`src/rtl/button_defs.sv`:
```
`default_nettype none
// ============================================================================
// Module   : button_defs (package)
// Purpose  : Shared definitions for the button stages: debounce FSM state
//            encoding, default timing constants and a small helper.
// Ports    : none (package)
// Revision : 1.0  initial release
// ============================================================================
package button_defs;

  // Debounce FSM states. The two *_WAIT states hold the previous output
  // level while the counter confirms the new input level.
  typedef enum logic [1:0] {
    IDLE         = 2'd0,
    PRESS_WAIT   = 2'd1,
    HELD         = 2'd2,
    RELEASE_WAIT = 2'd3
  } state_t;

  // Default timing at 27 MHz: 10 ms debounce, 0.5 s to first repeat,
  // 100 ms between later repeats.
  localparam int DEF_DEBOUNCE_CYCLES = 270000;
  localparam int DEF_CNT_W           = 20;
  localparam int DEF_REPEAT_DELAY    = 13500000;
  localparam int DEF_REPEAT_PERIOD   = 2700000;

  function automatic int max_int(input int a, input int b);
    return (a > b) ? a : b;
  endfunction

endpackage
`default_nettype wire

```
`src/rtl/dffr.sv`:
```
`default_nettype none
// ============================================================================
// Module   : dffr
// Purpose  : Library D flip-flop with synchronous active-high reset to 0.
// Ports    : clk   - clock
//            reset - synchronous reset, active high
//            d     - data in
//            q     - registered data out
// Revision : 1.0  initial release
// ============================================================================
module dffr #(
  parameter int W = 1
) (
  input  logic         clk,
  input  logic         reset,
  input  logic [W-1:0] d,
  output logic [W-1:0] q
);

  always_ff @(posedge clk) begin
    if (reset) q <= '0;
    else       q <= d;
  end

endmodule
`default_nettype wire

```
`src/rtl/sync2.sv`:
```
`default_nettype none
// ============================================================================
// Module   : sync2
// Purpose  : Two-flop synchronizer for a single asynchronous level.
// Ports    : clk   - destination clock
//            reset - synchronous reset, clears both stages
//            d     - asynchronous input
//            q     - synchronized output (second stage)
// Revision : 1.0  initial release
// ============================================================================
module sync2 (
  input  logic clk,
  input  logic reset,
  input  logic d,
  output logic q
);

  logic meta;

  dffr #(.W(1)) u_stage1 (
    .clk   (clk),
    .reset (reset),
    .d     (d),
    .q     (meta)
  );

  dffr #(.W(1)) u_stage2 (
    .clk   (clk),
    .reset (reset),
    .d     (meta),
    .q     (q)
  );

endmodule
`default_nettype wire

```
`src/rtl/button_debounce.sv`:
```
`default_nettype none
// ============================================================================
// Module   : button_debounce
// Purpose  : Debounces a raw push-button level and optionally generates
//            auto-repeat strobes while the button is held.
// Ports    : clk          - system clock, all state on rising edge
//            reset        - synchronous reset, active high
//            in           - raw asynchronous button level (active high)
//            out          - debounced level, registered
//            repeat_pulse - one-cycle auto-repeat strobe while held
// Config   : define DEBOUNCE_REPEAT_EN to build the auto-repeat logic;
//            otherwise repeat_pulse is tied to 0.
// Revision : 1.0  initial release
// ============================================================================
module button_debounce
  import button_defs::*;
#(
  parameter int DEBOUNCE_CYCLES = DEF_DEBOUNCE_CYCLES,
  parameter int CNT_W           = DEF_CNT_W,
  parameter int REPEAT_DELAY    = DEF_REPEAT_DELAY,
  parameter int REPEAT_PERIOD   = DEF_REPEAT_PERIOD
) (
  input  logic clk,
  input  logic reset,
  input  logic in,
  output logic out,
  output logic repeat_pulse
);

  localparam logic [CNT_W-1:0] CNT_LAST = CNT_W'(DEBOUNCE_CYCLES - 1);

  // Parameter sanity: the counter must reach DEBOUNCE_CYCLES-1 without
  // wrapping, so the terminal count has to fit in CNT_W bits.
  if ((DEBOUNCE_CYCLES < 1) || (DEBOUNCE_CYCLES >= (1 << CNT_W))) begin : g_bad_debounce
    $error("button_debounce: DEBOUNCE_CYCLES=%0d out of range for CNT_W=%0d",
           DEBOUNCE_CYCLES, CNT_W);
  end
  if ((REPEAT_DELAY < 1) || (REPEAT_PERIOD < 1)) begin : g_bad_repeat
    $error("button_debounce: REPEAT_DELAY/REPEAT_PERIOD must be >= 1");
  end

  logic             in_s;
  state_t           state;
  logic [CNT_W-1:0] cnt;

  sync2 u_sync (
    .clk   (clk),
    .reset (reset),
    .d     (in),
    .q     (in_s)
  );

  // out is written together with the state so it is a registered decode
  // that changes on the same edge as the state it belongs to.
  always_ff @(posedge clk) begin
    if (reset) begin
      state <= IDLE;
      cnt   <= '0;
      out   <= 1'b0;
    end else begin
      case (state)
        IDLE: begin
          if (in_s) begin
            state <= PRESS_WAIT;
            cnt   <= '0;
          end
        end
        PRESS_WAIT: begin
          if (!in_s) begin
            state <= IDLE;
          end else if (cnt == CNT_LAST) begin
            state <= HELD;
            out   <= 1'b1;
          end else begin
            cnt <= cnt + 1'b1;
          end
        end
        HELD: begin
          if (!in_s) begin
            state <= RELEASE_WAIT;
            cnt   <= '0;
          end
        end
        RELEASE_WAIT: begin
          if (in_s) begin
            state <= HELD;
          end else if (cnt == CNT_LAST) begin
            state <= IDLE;
            out   <= 1'b0;
          end else begin
            cnt <= cnt + 1'b1;
          end
        end
        default: begin
          state <= IDLE;
          out   <= 1'b0;
        end
      endcase
    end
  end

`ifdef DEBOUNCE_REPEAT_EN
  localparam int RPT_MAX = max_int(REPEAT_DELAY, REPEAT_PERIOD);
  localparam int RPT_W   = (RPT_MAX > 1) ? $clog2(RPT_MAX) : 1;
  localparam logic [RPT_W-1:0] DELAY_LAST  = RPT_W'(REPEAT_DELAY - 1);
  localparam logic [RPT_W-1:0] PERIOD_LAST = RPT_W'(REPEAT_PERIOD - 1);

  logic [RPT_W-1:0] rpt_cnt;
  logic             rpt_armed;   // first pulse already issued for this hold
  logic             rpt_pulse;

  // Counts every edge on which the registered state is HELD. Any cycle in
  // IDLE or PRESS_WAIT clears the count, so a fresh press always starts
  // from zero on entry to HELD; RELEASE_WAIT leaves it frozen so a release
  // bounce does not shift the repeat phase beyond the frozen cycles.
  always_ff @(posedge clk) begin
    if (reset) begin
      rpt_cnt   <= '0;
      rpt_armed <= 1'b0;
      rpt_pulse <= 1'b0;
    end else begin
      rpt_pulse <= 1'b0;
      case (state)
        HELD: begin
          if (rpt_cnt == (rpt_armed ? PERIOD_LAST : DELAY_LAST)) begin
            rpt_pulse <= 1'b1;
            rpt_cnt   <= '0;
            rpt_armed <= 1'b1;
          end else begin
            rpt_cnt <= rpt_cnt + 1'b1;
          end
        end
        RELEASE_WAIT: begin
        end
        default: begin
          rpt_cnt   <= '0;
          rpt_armed <= 1'b0;
        end
      endcase
    end
  end

  assign repeat_pulse = rpt_pulse;
`else
  assign repeat_pulse = 1'b0;
`endif

endmodule
`default_nettype wire
```
`config.mk`:
```
export PLATFORM = asap7
export DESIGN_NAME = button_debounce
export DESIGN_NICKNAME = d
export VERILOG_FILES = /design/src/rtl/button_defs.sv /design/src/rtl/dffr.sv /design/src/rtl/sync2.sv /design/src/rtl/button_debounce.sv
export SDC_FILE = /design/constraint.sdc
export NUM_CORES = 1
export LEC_CHECK = 0
export ABC_AREA = 1
export BUFFER_PORTS_ARGS = -buffer_cell BUFx2_ASAP7_75t_R
export CAP_MARGIN = 0
export CORE_ASPECT_RATIO = 0.9
export CORE_UTILIZATION = 62
export CORNER = TC
export DETAILED_ROUTE_END_ITERATION = 8
export HOLD_SLACK_MARGIN = 5.0
export PLACE_DENSITY = 0.84
export SLEW_MARGIN = 20
export SYNTH_ARGS = -nofsm -noshare
export SYNTH_HDL_FRONTEND = slang
export SYNTH_HIERARCHICAL = 1
export SYNTH_MINIMUM_KEEP_SIZE = 0
export SYNTH_SLANG_ARGS = --single-unit
```
`constraint.sdc`:
```
# times in ps, capacitances in fF
create_clock -name clk -period 290 [get_ports clk]
set_input_delay 58 -clock clk [delete_from_list [all_inputs] [get_ports clk]]
set_output_delay 58 -clock clk [all_outputs]
set_load 0.5 [all_outputs]
```
`asap7_excerpts/config.mk`:
```
# From asap7/config.mk (excerpt)
# A value set with ?= is a default, which the design's own settings replace.
export DONT_USE_CELLS          = *x1p*_ASAP7* *xp*_ASAP7*
export DONT_USE_CELLS          += SDF* ICG*
export MIN_ROUTING_LAYER       ?= M2
export MIN_CLK_ROUTING_LAYER   ?= M4
export MAX_ROUTING_LAYER       ?= M7
```
`asap7_excerpts/tech.lef`:
```
# From asap7/lef/asap7_tech_1x_201209.lef (excerpt)
LAYER M2
  TYPE ROUTING ;
  DIRECTION HORIZONTAL ;
  WIDTH 0.018 ;
  PITCH 0.045 0.036 ;
END M2
LAYER M3
  TYPE ROUTING ;
  DIRECTION VERTICAL ;
  PITCH 0.036 ;
  WIDTH 0.018 ;
END M3
LAYER M4
  TYPE ROUTING ;
  DIRECTION HORIZONTAL ;
  PITCH 0.048 ;
  WIDTH 0.024 ;
END M4
LAYER M5
  TYPE ROUTING ;
  DIRECTION VERTICAL ;
  PITCH 0.048 ;
  WIDTH 0.024 ;
END M5
LAYER M6
  TYPE ROUTING ;
  DIRECTION HORIZONTAL ;
  PITCH 0.064 ;
  WIDTH 0.032 ;
END M6
LAYER M7
  TYPE ROUTING ;
  DIRECTION VERTICAL ;
  PITCH 0.064 ;
  WIDTH 0.032 ;
  TYPE ROUTING ;
  DIRECTION VERTICAL ;
END M7
# From asap7/lef/asap7sc7p5t_28_R_1x_220121a.lef (excerpt)
SITE asap7sc7p5t
  CLASS CORE ;
  SIZE 0.054 BY 0.270 ;
END asap7sc7p5t
```
`asap7_excerpts/setRC.tcl`:
```
# From asap7/setRC.tcl (excerpt)
# kohm/um and fF/um, for estimates until the routed wires are extracted.
set_layer_rc -layer M2 -resistance 4.62311E-02 -capacitance 1.84542E-01
set_layer_rc -layer M3 -resistance 3.63251E-02 -capacitance 1.53955E-01
set_layer_rc -layer M4 -resistance 2.03083E-02 -capacitance 1.89434E-01
set_layer_rc -layer M5 -resistance 1.93005E-02 -capacitance 1.71593E-01
set_layer_rc -layer M6 -resistance 1.18619E-02 -capacitance 1.76146E-01
set_layer_rc -layer M7 -resistance 1.25311E-02 -capacitance 1.47030E-01
set_wire_rc -signal -resistance 3.23151E-02 -capacitance 1.73323E-01
set_wire_rc -clock -resistance 5.13971E-02 -capacitance 1.44549E-01
```
`asap7_excerpts/cells.lib`:
```
/* An excerpt, not the whole library; the values are those that the flow read. It holds, for a
   selection of cell families, the type with the most instances after synthesis of the first run. It
   also covers part of the worst setup path after synthesis of the first run. Delay tables are given
   for some arcs of that path, cut to the rows and columns near its slews and loads. All files have
   the units and conditions of the first. Other cells, attributes and tables are omitted. */
/* asap7/lib/NLDM/asap7sc7p5t_INVBUF_RVT_TT_nldm_220122.lib.gz */
library (asap7sc7p5t_INVBUF_RVT_TT_nldm_211120) {
  delay_model : table_lookup;
  capacitive_load_unit (1,ff);
  leakage_power_unit : "1pW";
  time_unit : "1ps";
  voltage_unit : "1V";
  nom_temperature : 25;
  nom_voltage : 0.7;
  operating_conditions (PVT_0P7V_25C) {
    process : 1;
    temperature : 25;
    voltage : 0.7;
  }
  cell (INVx1_ASAP7_75t_R) {
    area : 0.04374;
    leakage_power () {
      value : 51.1588;
    }
    pin (Y) {
      direction : output;
      function : "!A";
    }
    pin (A) {
      direction : input;
      capacitance : 0.619928;
    }
  }
}
/* asap7/lib/NLDM/asap7sc7p5t_OA_RVT_TT_nldm_211120.lib.gz */
library (asap7sc7p5t_OA_RVT_TT_nldm_211120) {
  lu_table_template (delay_template_7x7_x1) {
    variable_1 : input_net_transition;
    variable_2 : total_output_net_capacitance;
  }
  cell (OAI21x1_ASAP7_75t_R) {
    area : 0.11664;
    pin (Y) {
      direction : output;
      function : "(!A1 * !A2) + (!B)";
      timing () {
        related_pin : "A2";
        timing_sense : negative_unate;
        timing_type : combinational;
        cell_rise (delay_template_7x7_x1) {
          index_1 ("5, 10, 20, 40");
          index_2 ("0.72, 1.44");
          values ( \
            "10.3322, 13.1683", \
            "11.6909, 14.5349", \
            "14.1583, 17.2087", \
            "17.7709, 21.4119" \
          );
        }
      }
    }
    pin (A1) {
      direction : input;
      capacitance : 1.1124;
    }
    pin (A2) {
      direction : input;
      capacitance : 0.952497;
    }
    pin (B) {
      direction : input;
      capacitance : 1.25069;
    }
  }
}
/* asap7/lib/NLDM/asap7sc7p5t_SEQ_RVT_TT_nldm_220123.lib */
library (asap7sc7p5t_SEQ_RVT_TT_nldm_220123) {
  lu_table_template (delay_template_7x7) {
    variable_1 : input_net_transition;
    variable_2 : total_output_net_capacitance;
  }
  cell (DFFHQNx1_ASAP7_75t_R) {
    area : 0.2916;
    leakage_power () {
      value : 229.737;
    }
    pin (QN) {
      direction : output;
      function : "IQN";
      timing () {
        related_pin : "CLK";
        timing_sense : non_unate;
        timing_type : rising_edge;
        cell_rise (delay_template_7x7) {
          index_1 ("5, 10");
          index_2 ("1.44, 2.88, 5.76, 11.52");
          values ( \
            "51.7585, 59.6949, 73.0025, 96.6372", \
            "53.4897, 61.4278, 74.7336, 98.3684" \
          );
        }
      }
    }
    pin (CLK) {
      direction : input;
      capacitance : 0.474736;
    }
    pin (D) {
      direction : input;
      capacitance : 0.558822;
    }
    ff (IQN,IQNN) {
      clocked_on : "CLK";
      next_state : "!D";
    }
  }
}
/* asap7/lib/NLDM/asap7sc7p5t_SIMPLE_RVT_TT_nldm_211120.lib.gz */
library (asap7sc7p5t_SIMPLE_RVT_TT_nldm_211120) {
  lu_table_template (delay_template_7x7_x1) {
    variable_1 : input_net_transition;
    variable_2 : total_output_net_capacitance;
  }
  cell (NAND2x1_ASAP7_75t_R) {
    area : 0.08748;
    leakage_power () {
      value : 91.2355;
    }
    pin (Y) {
      direction : output;
      function : "(!A) + (!B)";
    }
    pin (A) {
      direction : input;
      capacitance : 0.990183;
    }
    pin (B) {
      direction : input;
      capacitance : 0.990331;
    }
  }
  cell (NAND2x2_ASAP7_75t_R) {
    area : 0.1458;
    pin (Y) {
      direction : output;
      function : "(!A) + (!B)";
      timing () {
        related_pin : "A";
        timing_sense : negative_unate;
        timing_type : combinational;
        cell_rise (delay_template_7x7_x1) {
          index_1 ("10, 20, 40");
          index_2 ("1.44, 2.88, 5.76");
          values ( \
            "12.0015, 14.9962, 20.89", \
            "15.6461, 18.69, 24.5359", \
            "21.1904, 25.2834, 32.0861" \
          );
        }
      }
    }
    pin (A) {
      direction : input;
      capacitance : 1.92205;
    }
    pin (B) {
      direction : input;
      capacitance : 2.03952;
    }
  }
  cell (NOR2x1_ASAP7_75t_R) {
    area : 0.08748;
    leakage_power () {
      value : 82.0628;
    }
    pin (Y) {
      direction : output;
      function : "(!A * !B)";
    }
    pin (A) {
      direction : input;
      capacitance : 1.00136;
    }
    pin (B) {
      direction : input;
      capacitance : 1.01718;
    }
  }
  cell (NOR2x2_ASAP7_75t_R) {
    area : 0.1458;
    pin (Y) {
      direction : output;
      function : "(!A * !B)";
      timing () {
        related_pin : "A";
        timing_sense : negative_unate;
        timing_type : combinational;
        cell_fall (delay_template_7x7_x1) {
          index_1 ("10, 20, 40, 80, 160");
          index_2 ("1.44, 2.88, 5.76, 11.52");
          values ( \
            "10.4477, 12.9059, 17.7242, 27.2258", \
            "13.5865, 16.426, 21.2654, 30.7164", \
            "18.053, 21.9103, 27.9938, 37.7915", \
            "24.284, 29.2631, 37.7358, 50.7992", \
            "32.8852, 39.7277, 51.1371, 69.0059" \
          );
        }
      }
    }
    pin (A) {
      direction : input;
      capacitance : 1.93079;
    }
    pin (B) {
      direction : input;
      capacitance : 2.05083;
    }
  }
}
```
# After elaboration in Yosys (flattened, before gate mapping)
# Cells that the tools add are included.
dict set report classes {
  add_sub_neg 1
  n_eq_ne 12
  muxes 18
  reduce_logical 5
}
# cell n
set op_table {}
lappend op_table {{$mux W20} 5}
lappend op_table {{$pmux W20 S4} 1}
lappend op_table {{$add A20 B1 Y20 const B} 1}
lappend op_table {{$eq A20 B19 Y1 const B} 1}
lappend op_table {{$mux W2} 6}
lappend op_table {{$ne A2 B2 Y1 const B} 4}
lappend op_table {{$pmux W2 S4} 1}
lappend op_table {{$reduce_and A4 Y1} 2}
lappend op_table {{$reduce_and A5 Y1} 1}
lappend op_table {{$eq A2 B2 Y1 const B} 2}
lappend op_table {{$mux W1} 4}
lappend op_table {{$ne A2 B1 Y1 const B} 2}
lappend op_table {{$ne A3 B2 Y1 const B} 1}
lappend op_table {{$ne A3 B3 Y1 const B} 1}
lappend op_table {{$eq A2 B1 Y1 const B} 1}
lappend op_table {{$logic_not A2 Y1} 1}
lappend op_table {{$pmux W1 S2} 1}
lappend op_table {{$reduce_bool A2 Y1} 1}
dict set report totals {
  register_bits 25
  in_bits 3
  out_inout_bits 2
  wordCells 41
}

# Longest topological paths before layout
# Gate-level depths: netlist of the first run.
dict set report logic_depth {
  ltp_word 4
  mapped_depth 11
}

# Modules after synthesis
# Netlist of the first run, hierarchy kept.
# mod instances cells_per_inst area_per_inst_um2 seq_area_each_um2
set modules_own_cells {}
lappend modules_own_cells {button_debounce 1 199 24.188 6.707}
lappend modules_own_cells {dffr 2 4 0.539 0.292}

# Least setup slack after synthesis of the first run
# Ideal clock, no wire load.
dict set report synth_timing {
  path_kind {reg2reg}
  startpoint {register cnt[0]}
  endpoint {register cnt[19]}
  setup_time_ps 20.2
  t_arrival_ps 244.7
  path_slack_ps 25.1
  path_stages_with_launch 10
  cell_sequence {DFFHQNx1 NOR2x2 NAND2x2 NOR2x2 NAND2x2 OAI21x1 BUFx6f OAI21x1 NAND2x1 NOR2x2}
}
dict set report synth_between {
  elab_chain_len 4
}
# element line
set synth_lines {}
lappend synth_lines {{start: declaration} button_debounce.sv:44} ;# logic [CNT_W-1:0] cnt;
lappend synth_lines {{start signal: assignment} button_debounce.sv:75} ;# cnt <= cnt + 1'b1;
lappend synth_lines {{start signal: assignment} button_debounce.sv:91} ;# cnt <= cnt + 1'b1;
lappend synth_lines {{$add A20 B1 Y20 / $eq A20 B19 Y1 (equally long branches)} n/a}
lappend synth_lines {{$mux W20 *} {button_debounce.sv:71, button_debounce.sv:87}}
lappend synth_lines {{$mux W20, on equally long branches} {button_debounce.sv:85, button_debounce.sv:69}}
lappend synth_lines {{$pmux W20 S4 *} button_debounce.sv:61} ;# case (state)
# Mark *: on every way between the ends. The rest lies on a longest branch, timed or not. The select of a mux whose other input is x is not followed.
# A chain may end at the register's enable or synchronous reset.

# Worst setup path in the final report of the first run
dict set report layout_timing {
  startpoint {register cnt[4]}
  endpoint {register cnt[14]}
}
# The elaborated chain is that of the path after synthesis.

# Use of the excerpt's cells after synthesis of the first run
# cell_type n total_area_um2
set synth_cells_by_type {}
lappend synth_cells_by_type {NOR2x1 28 2.449}
lappend synth_cells_by_type {DFFHQNx1 25 7.290}
lappend synth_cells_by_type {INVx1 24 1.050}
lappend synth_cells_by_type {NAND2x1 20 1.750}
lappend synth_cells_by_type {NOR2x2 15 2.187}
lappend synth_cells_by_type {OAI21x1 10 1.166}
lappend synth_cells_by_type {NAND2x2 3 0.437}
lappend synth_cells_by_type {{other types (20)} 82 8.938}
lappend synth_cells_by_type {total 207 25.267}

# Cell delays on the worst setup path before layout of the first run
# Ideal clock, no wire load.
dict set report synth_launch {
  path_kind {reg2reg}
  launch_clk_at_ps 0.0
}
# cell_type arc edges input_transition_ps output_load_fF arc_delay_ps
set synth_arcs {}
lappend synth_arcs {DFFHQNx1 {CLK to QN} {rise to rise} 0.0 4.13 63.7}
lappend synth_arcs {NOR2x2 {A to Y} {rise to fall} 47.4 6.11 30.4}
lappend synth_arcs {NAND2x2 {A to Y} {fall to rise} 33.5 5.30 28.6}
lappend synth_arcs {NOR2x2 {A to Y} {rise to fall} 34.3 1.85 17.8}
lappend synth_arcs {NAND2x2 {A to Y} {fall to rise} 17.5 2.56 17.1}
lappend synth_arcs {OAI21x1 {A2 to Y} {rise to fall} 19.6 3.96 20.8}
lappend synth_arcs {BUFx6f {A to Y} {fall to fall} 30.3 6.95 27.4}
lappend synth_arcs {OAI21x1 {A2 to Y} {fall to rise} 13.2 0.99 13.6}
lappend synth_arcs {NAND2x1 {B to Y} {rise to fall} 20.1 2.04 15.1}
lappend synth_arcs {NOR2x2 {B to Y} {fall to rise} 19.5 0.56 10.1}
dict set report synth_path_end {
  t_arrival_ps 244.7
  t_required_ps 269.8
  path_slack_ps 25.1
}

==> summary.txt, run 1 <==
Outcome
  – Status: completed

Layout
  – Most frequent cells in the layout: NOR2x1 (28), DFFHQNx1 (25), INVx1 (24)
  – Area growth from synthesis to layout: 7.44%
  – Commonest non-fill, non-tap cell in the layout: NOR2x1
  – Final net count: 220
  – Antenna cells: 0
  – Fin util: 68.3%
  – Fraction of layout cells with a size suffix above 1: 31.9%

Logic synthesis
  – Synth Net Count: 210
  – Cells after Synth: 207
  – Mean Syn Cell Area: 0.122 µm²
  – Post-synthesis register bit count: 25
  – Ys Warns: 35
  – Yosys cell types: 27
  – Mapped Area: 25.3 µm²
  – Seq/Total Area, Yosys: 28.9%

STA
  – Clk_skew: 4.99 ps
  – Worst slew pin tran: 60.5 ps
  – Setup TNS: 0 ps
  – Final worst path period share: 95.3%
  – Slew Limit Fails: 0
  – Peak Freq: 3620 MHz
  – Finish-stage setup viols: 0
  – RSZ-0062 raised after global routing: no
  – Fin. Hold Viols: 0
  – Hold slack: 16.1 ps
  – Relative slew slack: 81.1%
  – Final min period: 276 ps

CTS
  – Post-CTS Resized: 0
  – Htree depth: 1
  – TritonCTS clock tree: done
  – Clock root cell: BUFx2
  – Worst-Skew Late Latency: 50 ps
  – CTS Sinks: 25
  – Num CTS Buffers: 3
  – Hold_buf cts: 0
  – Post-CTS Setup Bufs: 0
  – CTS clock-pin slew for the worst setup and hold paths: 41 ps
  – Maximum root-to-sink buffer count: 2

Floorplanning
  – FP Rows: 22
  – Core footprint: 39.8 µm²
  – # IOs: 5
  – Die X: 8.73 µm
  – Die height: 8.06 µm
  – Die area: 70.3 µm²
  – Initial core utilization: 63.5%

Worst hold path
  – Hold crit path type: input pin to register
  – HP Start: in
  – Worst Hold End: u_sync/u_stage1/q$_SDFF_PP0_
  – Worst Hold Depth: 3

Global route
  – GRT overflow: 0
  – All-Layer GR Usage: 7.01%
  – Via count of the first global-routing pass: 1563
  – First-pass GRT wire length: 655 µm
  – Largest net degree at the start of global routing: 17

Drt
  – Routed length on M2: 157 µm
  – Routed wl M3: 184 µm
  – Wire per inst: 1.43 µm
  – Antenna viol nets, final: 0
  – Final WL: 373 µm
  – M4 routed WL: 25 µm
  – # DRC: 0
  – Vias/cell: 6.12
  – Pre-antenna DRT Iters: 4
  – Vias: 1592
  – DRT iter0 DRCs: 14

Worst setup path
  – Data required, critical path: 329 ps
  – Worst path arrival time: 315 ps
  – Crit path kind: register to register
  – CP Capture Type: register
  – Worst r2r dst: cnt[14]$_SDFFE_PP0P_
  – R2r setup slk: 14 ps
  – FF-to-FF Start: cnt[4]$_SDFFE_PP0P_
  – CP startpoint kind: register
  – Max FO, Critical Path: 7
  – Worst-case reg-to-reg path depth: 9

Job
  – Max Cap Viol: 0

Power
  – Max VDD drop: 2300 µV
  – Pwr/cell area: 5940 mW/mm²
  – Static Leak: 23.1 nW

Placed design
  – PortBufs: 3
  – DP Wirelength: 306 µm
  – Gpl congestion: 0.551
area by class of cell:
cell class,count,area (µm²)
multi-input cells,143,15.6
fillers,191,12.6
flip-flops and latches,25,7.29
inverters,31,1.49
well taps,44,1.28
repair buffers,12,1.12
clock buffers,4,0.292
tie cells,1,0.0437
layer usage:
layer	GRT usage, %	vias up	share of wire, %
M7	0	-	0
M2	16.1	861	42
M6	0	0	0
M3	14.7	60	49
M5	1.57	0	1.6
M4	1.40	8	6.7
M1	-	663	-
worst max-delay path, cell delays in order, from the launching register on:
cell and delay [ps]:
DFFHQNx1 75, BUFx3 33, NOR2x1 16, INVx1 17
NOR2x2 25, AND3x4 40, NAND2x1 13, NOR2x1 18
NOR2x1 15, NOR2x1 11
where the power goes:
group | total, W | switching, W | internal (W)
logic | 0.0000154 | 0.0000103 | 0.00000508
clock network | 0.0000441 | 0.0000300 | 0.0000141
registers | 0.000102 | 0.000000342 | 0.000101
total | 0.000161 | 0.0000406 | 0.000121
kinds of logic after synthesis:
family | synth area share [%]
and+or+nand+nor | 41.9
AOI/OAI and AO/OA | 18.7
buffers and inverters | 9.12
DFF | 28.9
xor gates and xnor gates | 1.27
other | 0.173
worst max-delay path by stage:
stage	startpoint	end	cells after the start
after floorplan	cnt[0]$_SDFFE_PP0P_	cnt[19]$_SDFFE_PP0P_	9
after CTS	cnt[4]$_SDFFE_PP0P_	cnt[14]$_SDFFE_PP0P_	9
after global routing	cnt[4]$_SDFFE_PP0P_	cnt[14]$_SDFFE_PP0P_	9
after global placement	cnt[4]$_SDFFE_PP0P_	cnt[15]$_SDFFE_PP0P_	8
after detailed placement	cnt[4]$_SDFFE_PP0P_	cnt[14]$_SDFFE_PP0P_	9
final	cnt[4]$_SDFFE_PP0P_	cnt[14]$_SDFFE_PP0P_	9
cells in the mapped netlist:
master    instances  share of area, %
INVx1            24               4.2
AND2x2           11               3.8
OR4x2             1              0.46
DFFHQNx1         25                29
NAND2x2           3               1.7
INVx4             1              0.35
BUFx2             2              0.58
OAI21x1          10               4.6
AND3x4            1              0.81
BUFx6f            3               1.7
AO21x1            9               3.1
AND4x2            1              0.46
AND3x1            3               1.0
AOI21x1          15               6.9
XOR2x2            2               1.3
NOR2x1           28               9.7
OR3x1             1              0.35
INVx2             6               1.4
BUFx4f            2              0.92
AND3x2            1              0.40
NOR2x2           15               8.7
NAND3x1           8               5.1
OA21x2           10               4.0
AND2x4            1              0.58
TIELOx1           1              0.17
NOR3x1            3               1.9
NAND2x1          20               6.9
sequential cells by signal, indices dropped and copies added, names as in the netlist:
name	cells
cnt	20
out	1
state	2
u_sync/u_stage1/q	1
u_sync/u_stage2/q	1
through the flow:
stage	total power [W]	instance area, µm²	setup slack, ps	cells
finish	0.000161	27.1	13.6	260
global route	0.000165	27.1	4.91	260
CTS	0.000162	27.1	14.1	260
detailed placement	0.000122	26.9	18.4	256
global placement	0.000122	26.9	22.5	256
floorplan	0.000120	25.3	25.1	207
(Power assumes the default switching activity.)
==> inputs of run 2 (changes only) <==
--- a/config.mk
+++ b/config.mk
@@ -14,6 +14,7 @@
 export DETAILED_ROUTE_END_ITERATION = 8
 export HOLD_SLACK_MARGIN = 5.0
 export PLACE_DENSITY = 0.84
+export RECOVER_POWER = 25
 export SLEW_MARGIN = 20
 export SYNTH_ARGS = -nofsm -noshare
 export SYNTH_HDL_FRONTEND = slang
==> summary.txt, run 2 (synthesized netlist as in run 1, its figures left out) <==
Outcome
  – Status: completed

Placed design
  – DP Wirelength: 306 µm (unchanged)
  – PortBufs: 3 (unchanged)
  – DP Cell Count: 256 (unchanged)
  – Gpl congestion: 0.551 (unchanged)
  – Placed cell area: 26.9 µm² (unchanged)

Layout
  – Most flops, register: cnt
  – Biggest regs: cnt (20), state (2)
  – Area growth from synthesis to layout: 7.39% (about the same)
  – Fraction of layout cells with a size suffix above 1: 31.5% (-0.46 points)
  – Commonest non-fill, non-tap cell in the layout: NOR2x1
  – Max FFs per register: 20 (unchanged)
  – Most frequent cells in the layout: NOR2x1 (28), INVx1 (25), DFFHQNx1 (25)
  – Antenna cells: 0 (unchanged)
  – Fin util: 68.2% (about the same)
  – Final instance area: 27.1 µm² (about the same)
  – Final net count: 220 (unchanged)
  – Final cell count without fillers: 260 (unchanged)

Floorplanning
  – Die area: 70.3 µm² (unchanged)
  – # IOs: 5 (unchanged)
  – Die X: 8.73 µm (unchanged)
  – Die height: 8.06 µm (unchanged)
  – Initial core utilization: 63.5% (unchanged)
  – Core footprint: 39.8 µm² (unchanged)
  – FP Rows: 22 (unchanged)

Worst setup path
  – Crit path kind: register to register
  – Worst path arrival time: 315 ps (about the same)
  – CP startpoint kind: register
  – CP Capture Type: register
  – Max FO, Critical Path: 7 (unchanged)
  – Data required, critical path: 329 ps (about the same)

STA
  – Hold slack: 16.1 ps (unchanged)
  – Setup TNS: 0 ps (unchanged)
  – Relative slew slack: 81.1% (unchanged)
  – Peak Freq: 3620 MHz (unchanged)
  – Fin. Hold Viols: 0 (unchanged)
  – Slew Limit Fails: 0 (unchanged)
  – Final worst path period share: 95.3% (unchanged)
  – Worst slew pin tran: 60.5 ps (unchanged)
  – Finish-stage setup viols: 0 (unchanged)
  – RSZ-0062 raised after global routing: no
  – Final min period: 276 ps (unchanged)
  – Clk_skew: 4.99 ps (unchanged)

Drt
  – Vias: 1592 (unchanged)
  – Vias/cell: 6.12 (unchanged)
  – Antenna viol nets, final: 0 (unchanged)
  – DRT iter0 DRCs: 14 (unchanged)
  – Wire per inst: 1.43 µm (unchanged)
  – # DRC: 0 (unchanged)
  – Pre-antenna DRT Iters: 4 (unchanged)
  – Final WL: 373 µm (unchanged)

CTS
  – Post-CTS Resized: 0 (unchanged)
  – CTS clock-pin slew for the worst setup and hold paths: 41 ps (about the same)
  – Htree depth: 1 (unchanged)
  – Hold_buf cts: 0 (unchanged)
  – TritonCTS clock tree: done
  – Post-CTS Setup Bufs: 0 (unchanged)
  – CTS Sinks: 25 (unchanged)
  – Worst-Skew Late Latency: 50 ps (about the same)
  – Maximum root-to-sink buffer count: 2 (unchanged)
  – Num CTS Buffers: 3 (unchanged)
  – Clock root cell: BUFx2

Global route
  – Via count of the first global-routing pass: 1563 (unchanged)
  – GRT overflow: 0 (unchanged)
  – M3 track demand over resource: 14.7% (unchanged)
  – M4 Usage GRT: 1.40% (unchanged)
  – Routing usage on M2: 16.1% (unchanged)
  – All-Layer GR Usage: 7.01% (unchanged)
  – Largest net degree at the start of global routing: 17 (unchanged)
  – First-pass GRT wire length: 655 µm (unchanged)
  – GR peak layer: M2

Power
  – Max VDD drop: 2300 µV (about the same)
  – Pwr/cell area: 5940 mW/mm² (about the same)
  – Static Leak: 23.0 nW (-0.14%)

Worst hold path
  – Hold crit path type: input pin to register

Job
  – Max Cap Viol: 0 (unchanged)
==> run 2: worst max-delay path, cell delays in order (launching register included) <==
cell      delay (ps)
DFFHQNx1          75
BUFx3             33
NOR2x1            16
INVx1             17
NOR2x2            25
AND3x4            40
NAND2x1           13
NOR2x1            18
NOR2x1            15
NOR2x1            11
==> run 2: power by group <==
part | switching (W) | total [W] | internal [W] | leakage (nW)
Sequential | 0.000000342 | 0.000102 | 0.000101 | 5.48
Clock | 0.0000300 | 0.0000441 | 0.0000141 | 0.273
Combinational | 0.0000102 | 0.0000153 | 0.00000507 | 17.3
Total | 0.0000405 | 0.000161 | 0.000121 | 23.0
==> run 2: per-stage QoR <==
stage          setup slack, ps  total power [W]
2_1_floorplan             25.1         0.000120
6_report                  13.6         0.000161
5_1_grt                   4.91         0.000165
4_1_cts                   14.1         0.000162
3_3_place_gp              22.5         0.000122
3_5_place_dp              18.4         0.000122
==> run 2: layout make-up <==
class | instances | area [µm²]
multi-input cells | 143 | 15.6
fillers | 192 | 12.6
flip-flops and latches | 25 | 7.29
inverters | 31 | 1.47
well taps | 44 | 1.28
repair buffers | 12 | 1.12
clock buffers | 4 | 0.292
tie cells | 1 | 0.0437
==> run 2: final timing paths <==
| check | start | end | slack [ps] | cells past startpoint |
|---|---|---|---|---|
| setup / recovery | cnt[4]$_SDFFE_PP0P_ | cnt[14]$_SDFFE_PP0P_ | 14 | 9 |
| hold / removal | in | u_sync/u_stage1/q$_SDFF_PP0_ | 16 | 3 |
| setup reg to reg | cnt[4]$_SDFFE_PP0P_ | cnt[14]$_SDFFE_PP0P_ | 14 | 9 |
| hold reg to reg | u_sync/u_stage1/q$_SDFF_PP0_ | u_sync/u_stage2/q$_SDFF_PP0_ | 60 | 3 |
==> run 2: per-layer routing <==
metal / wire length (µm) / vias to the layer above / share of wire, %
M4: 25 / 8 / 6.7
M5: 6 / 0 / 1.6
M3: 184 / 60 / 49
M1: - / 663 / -
M6: 0 / 0 / 0
M2: 157 / 861 / 42
M7: 0 / - / 0
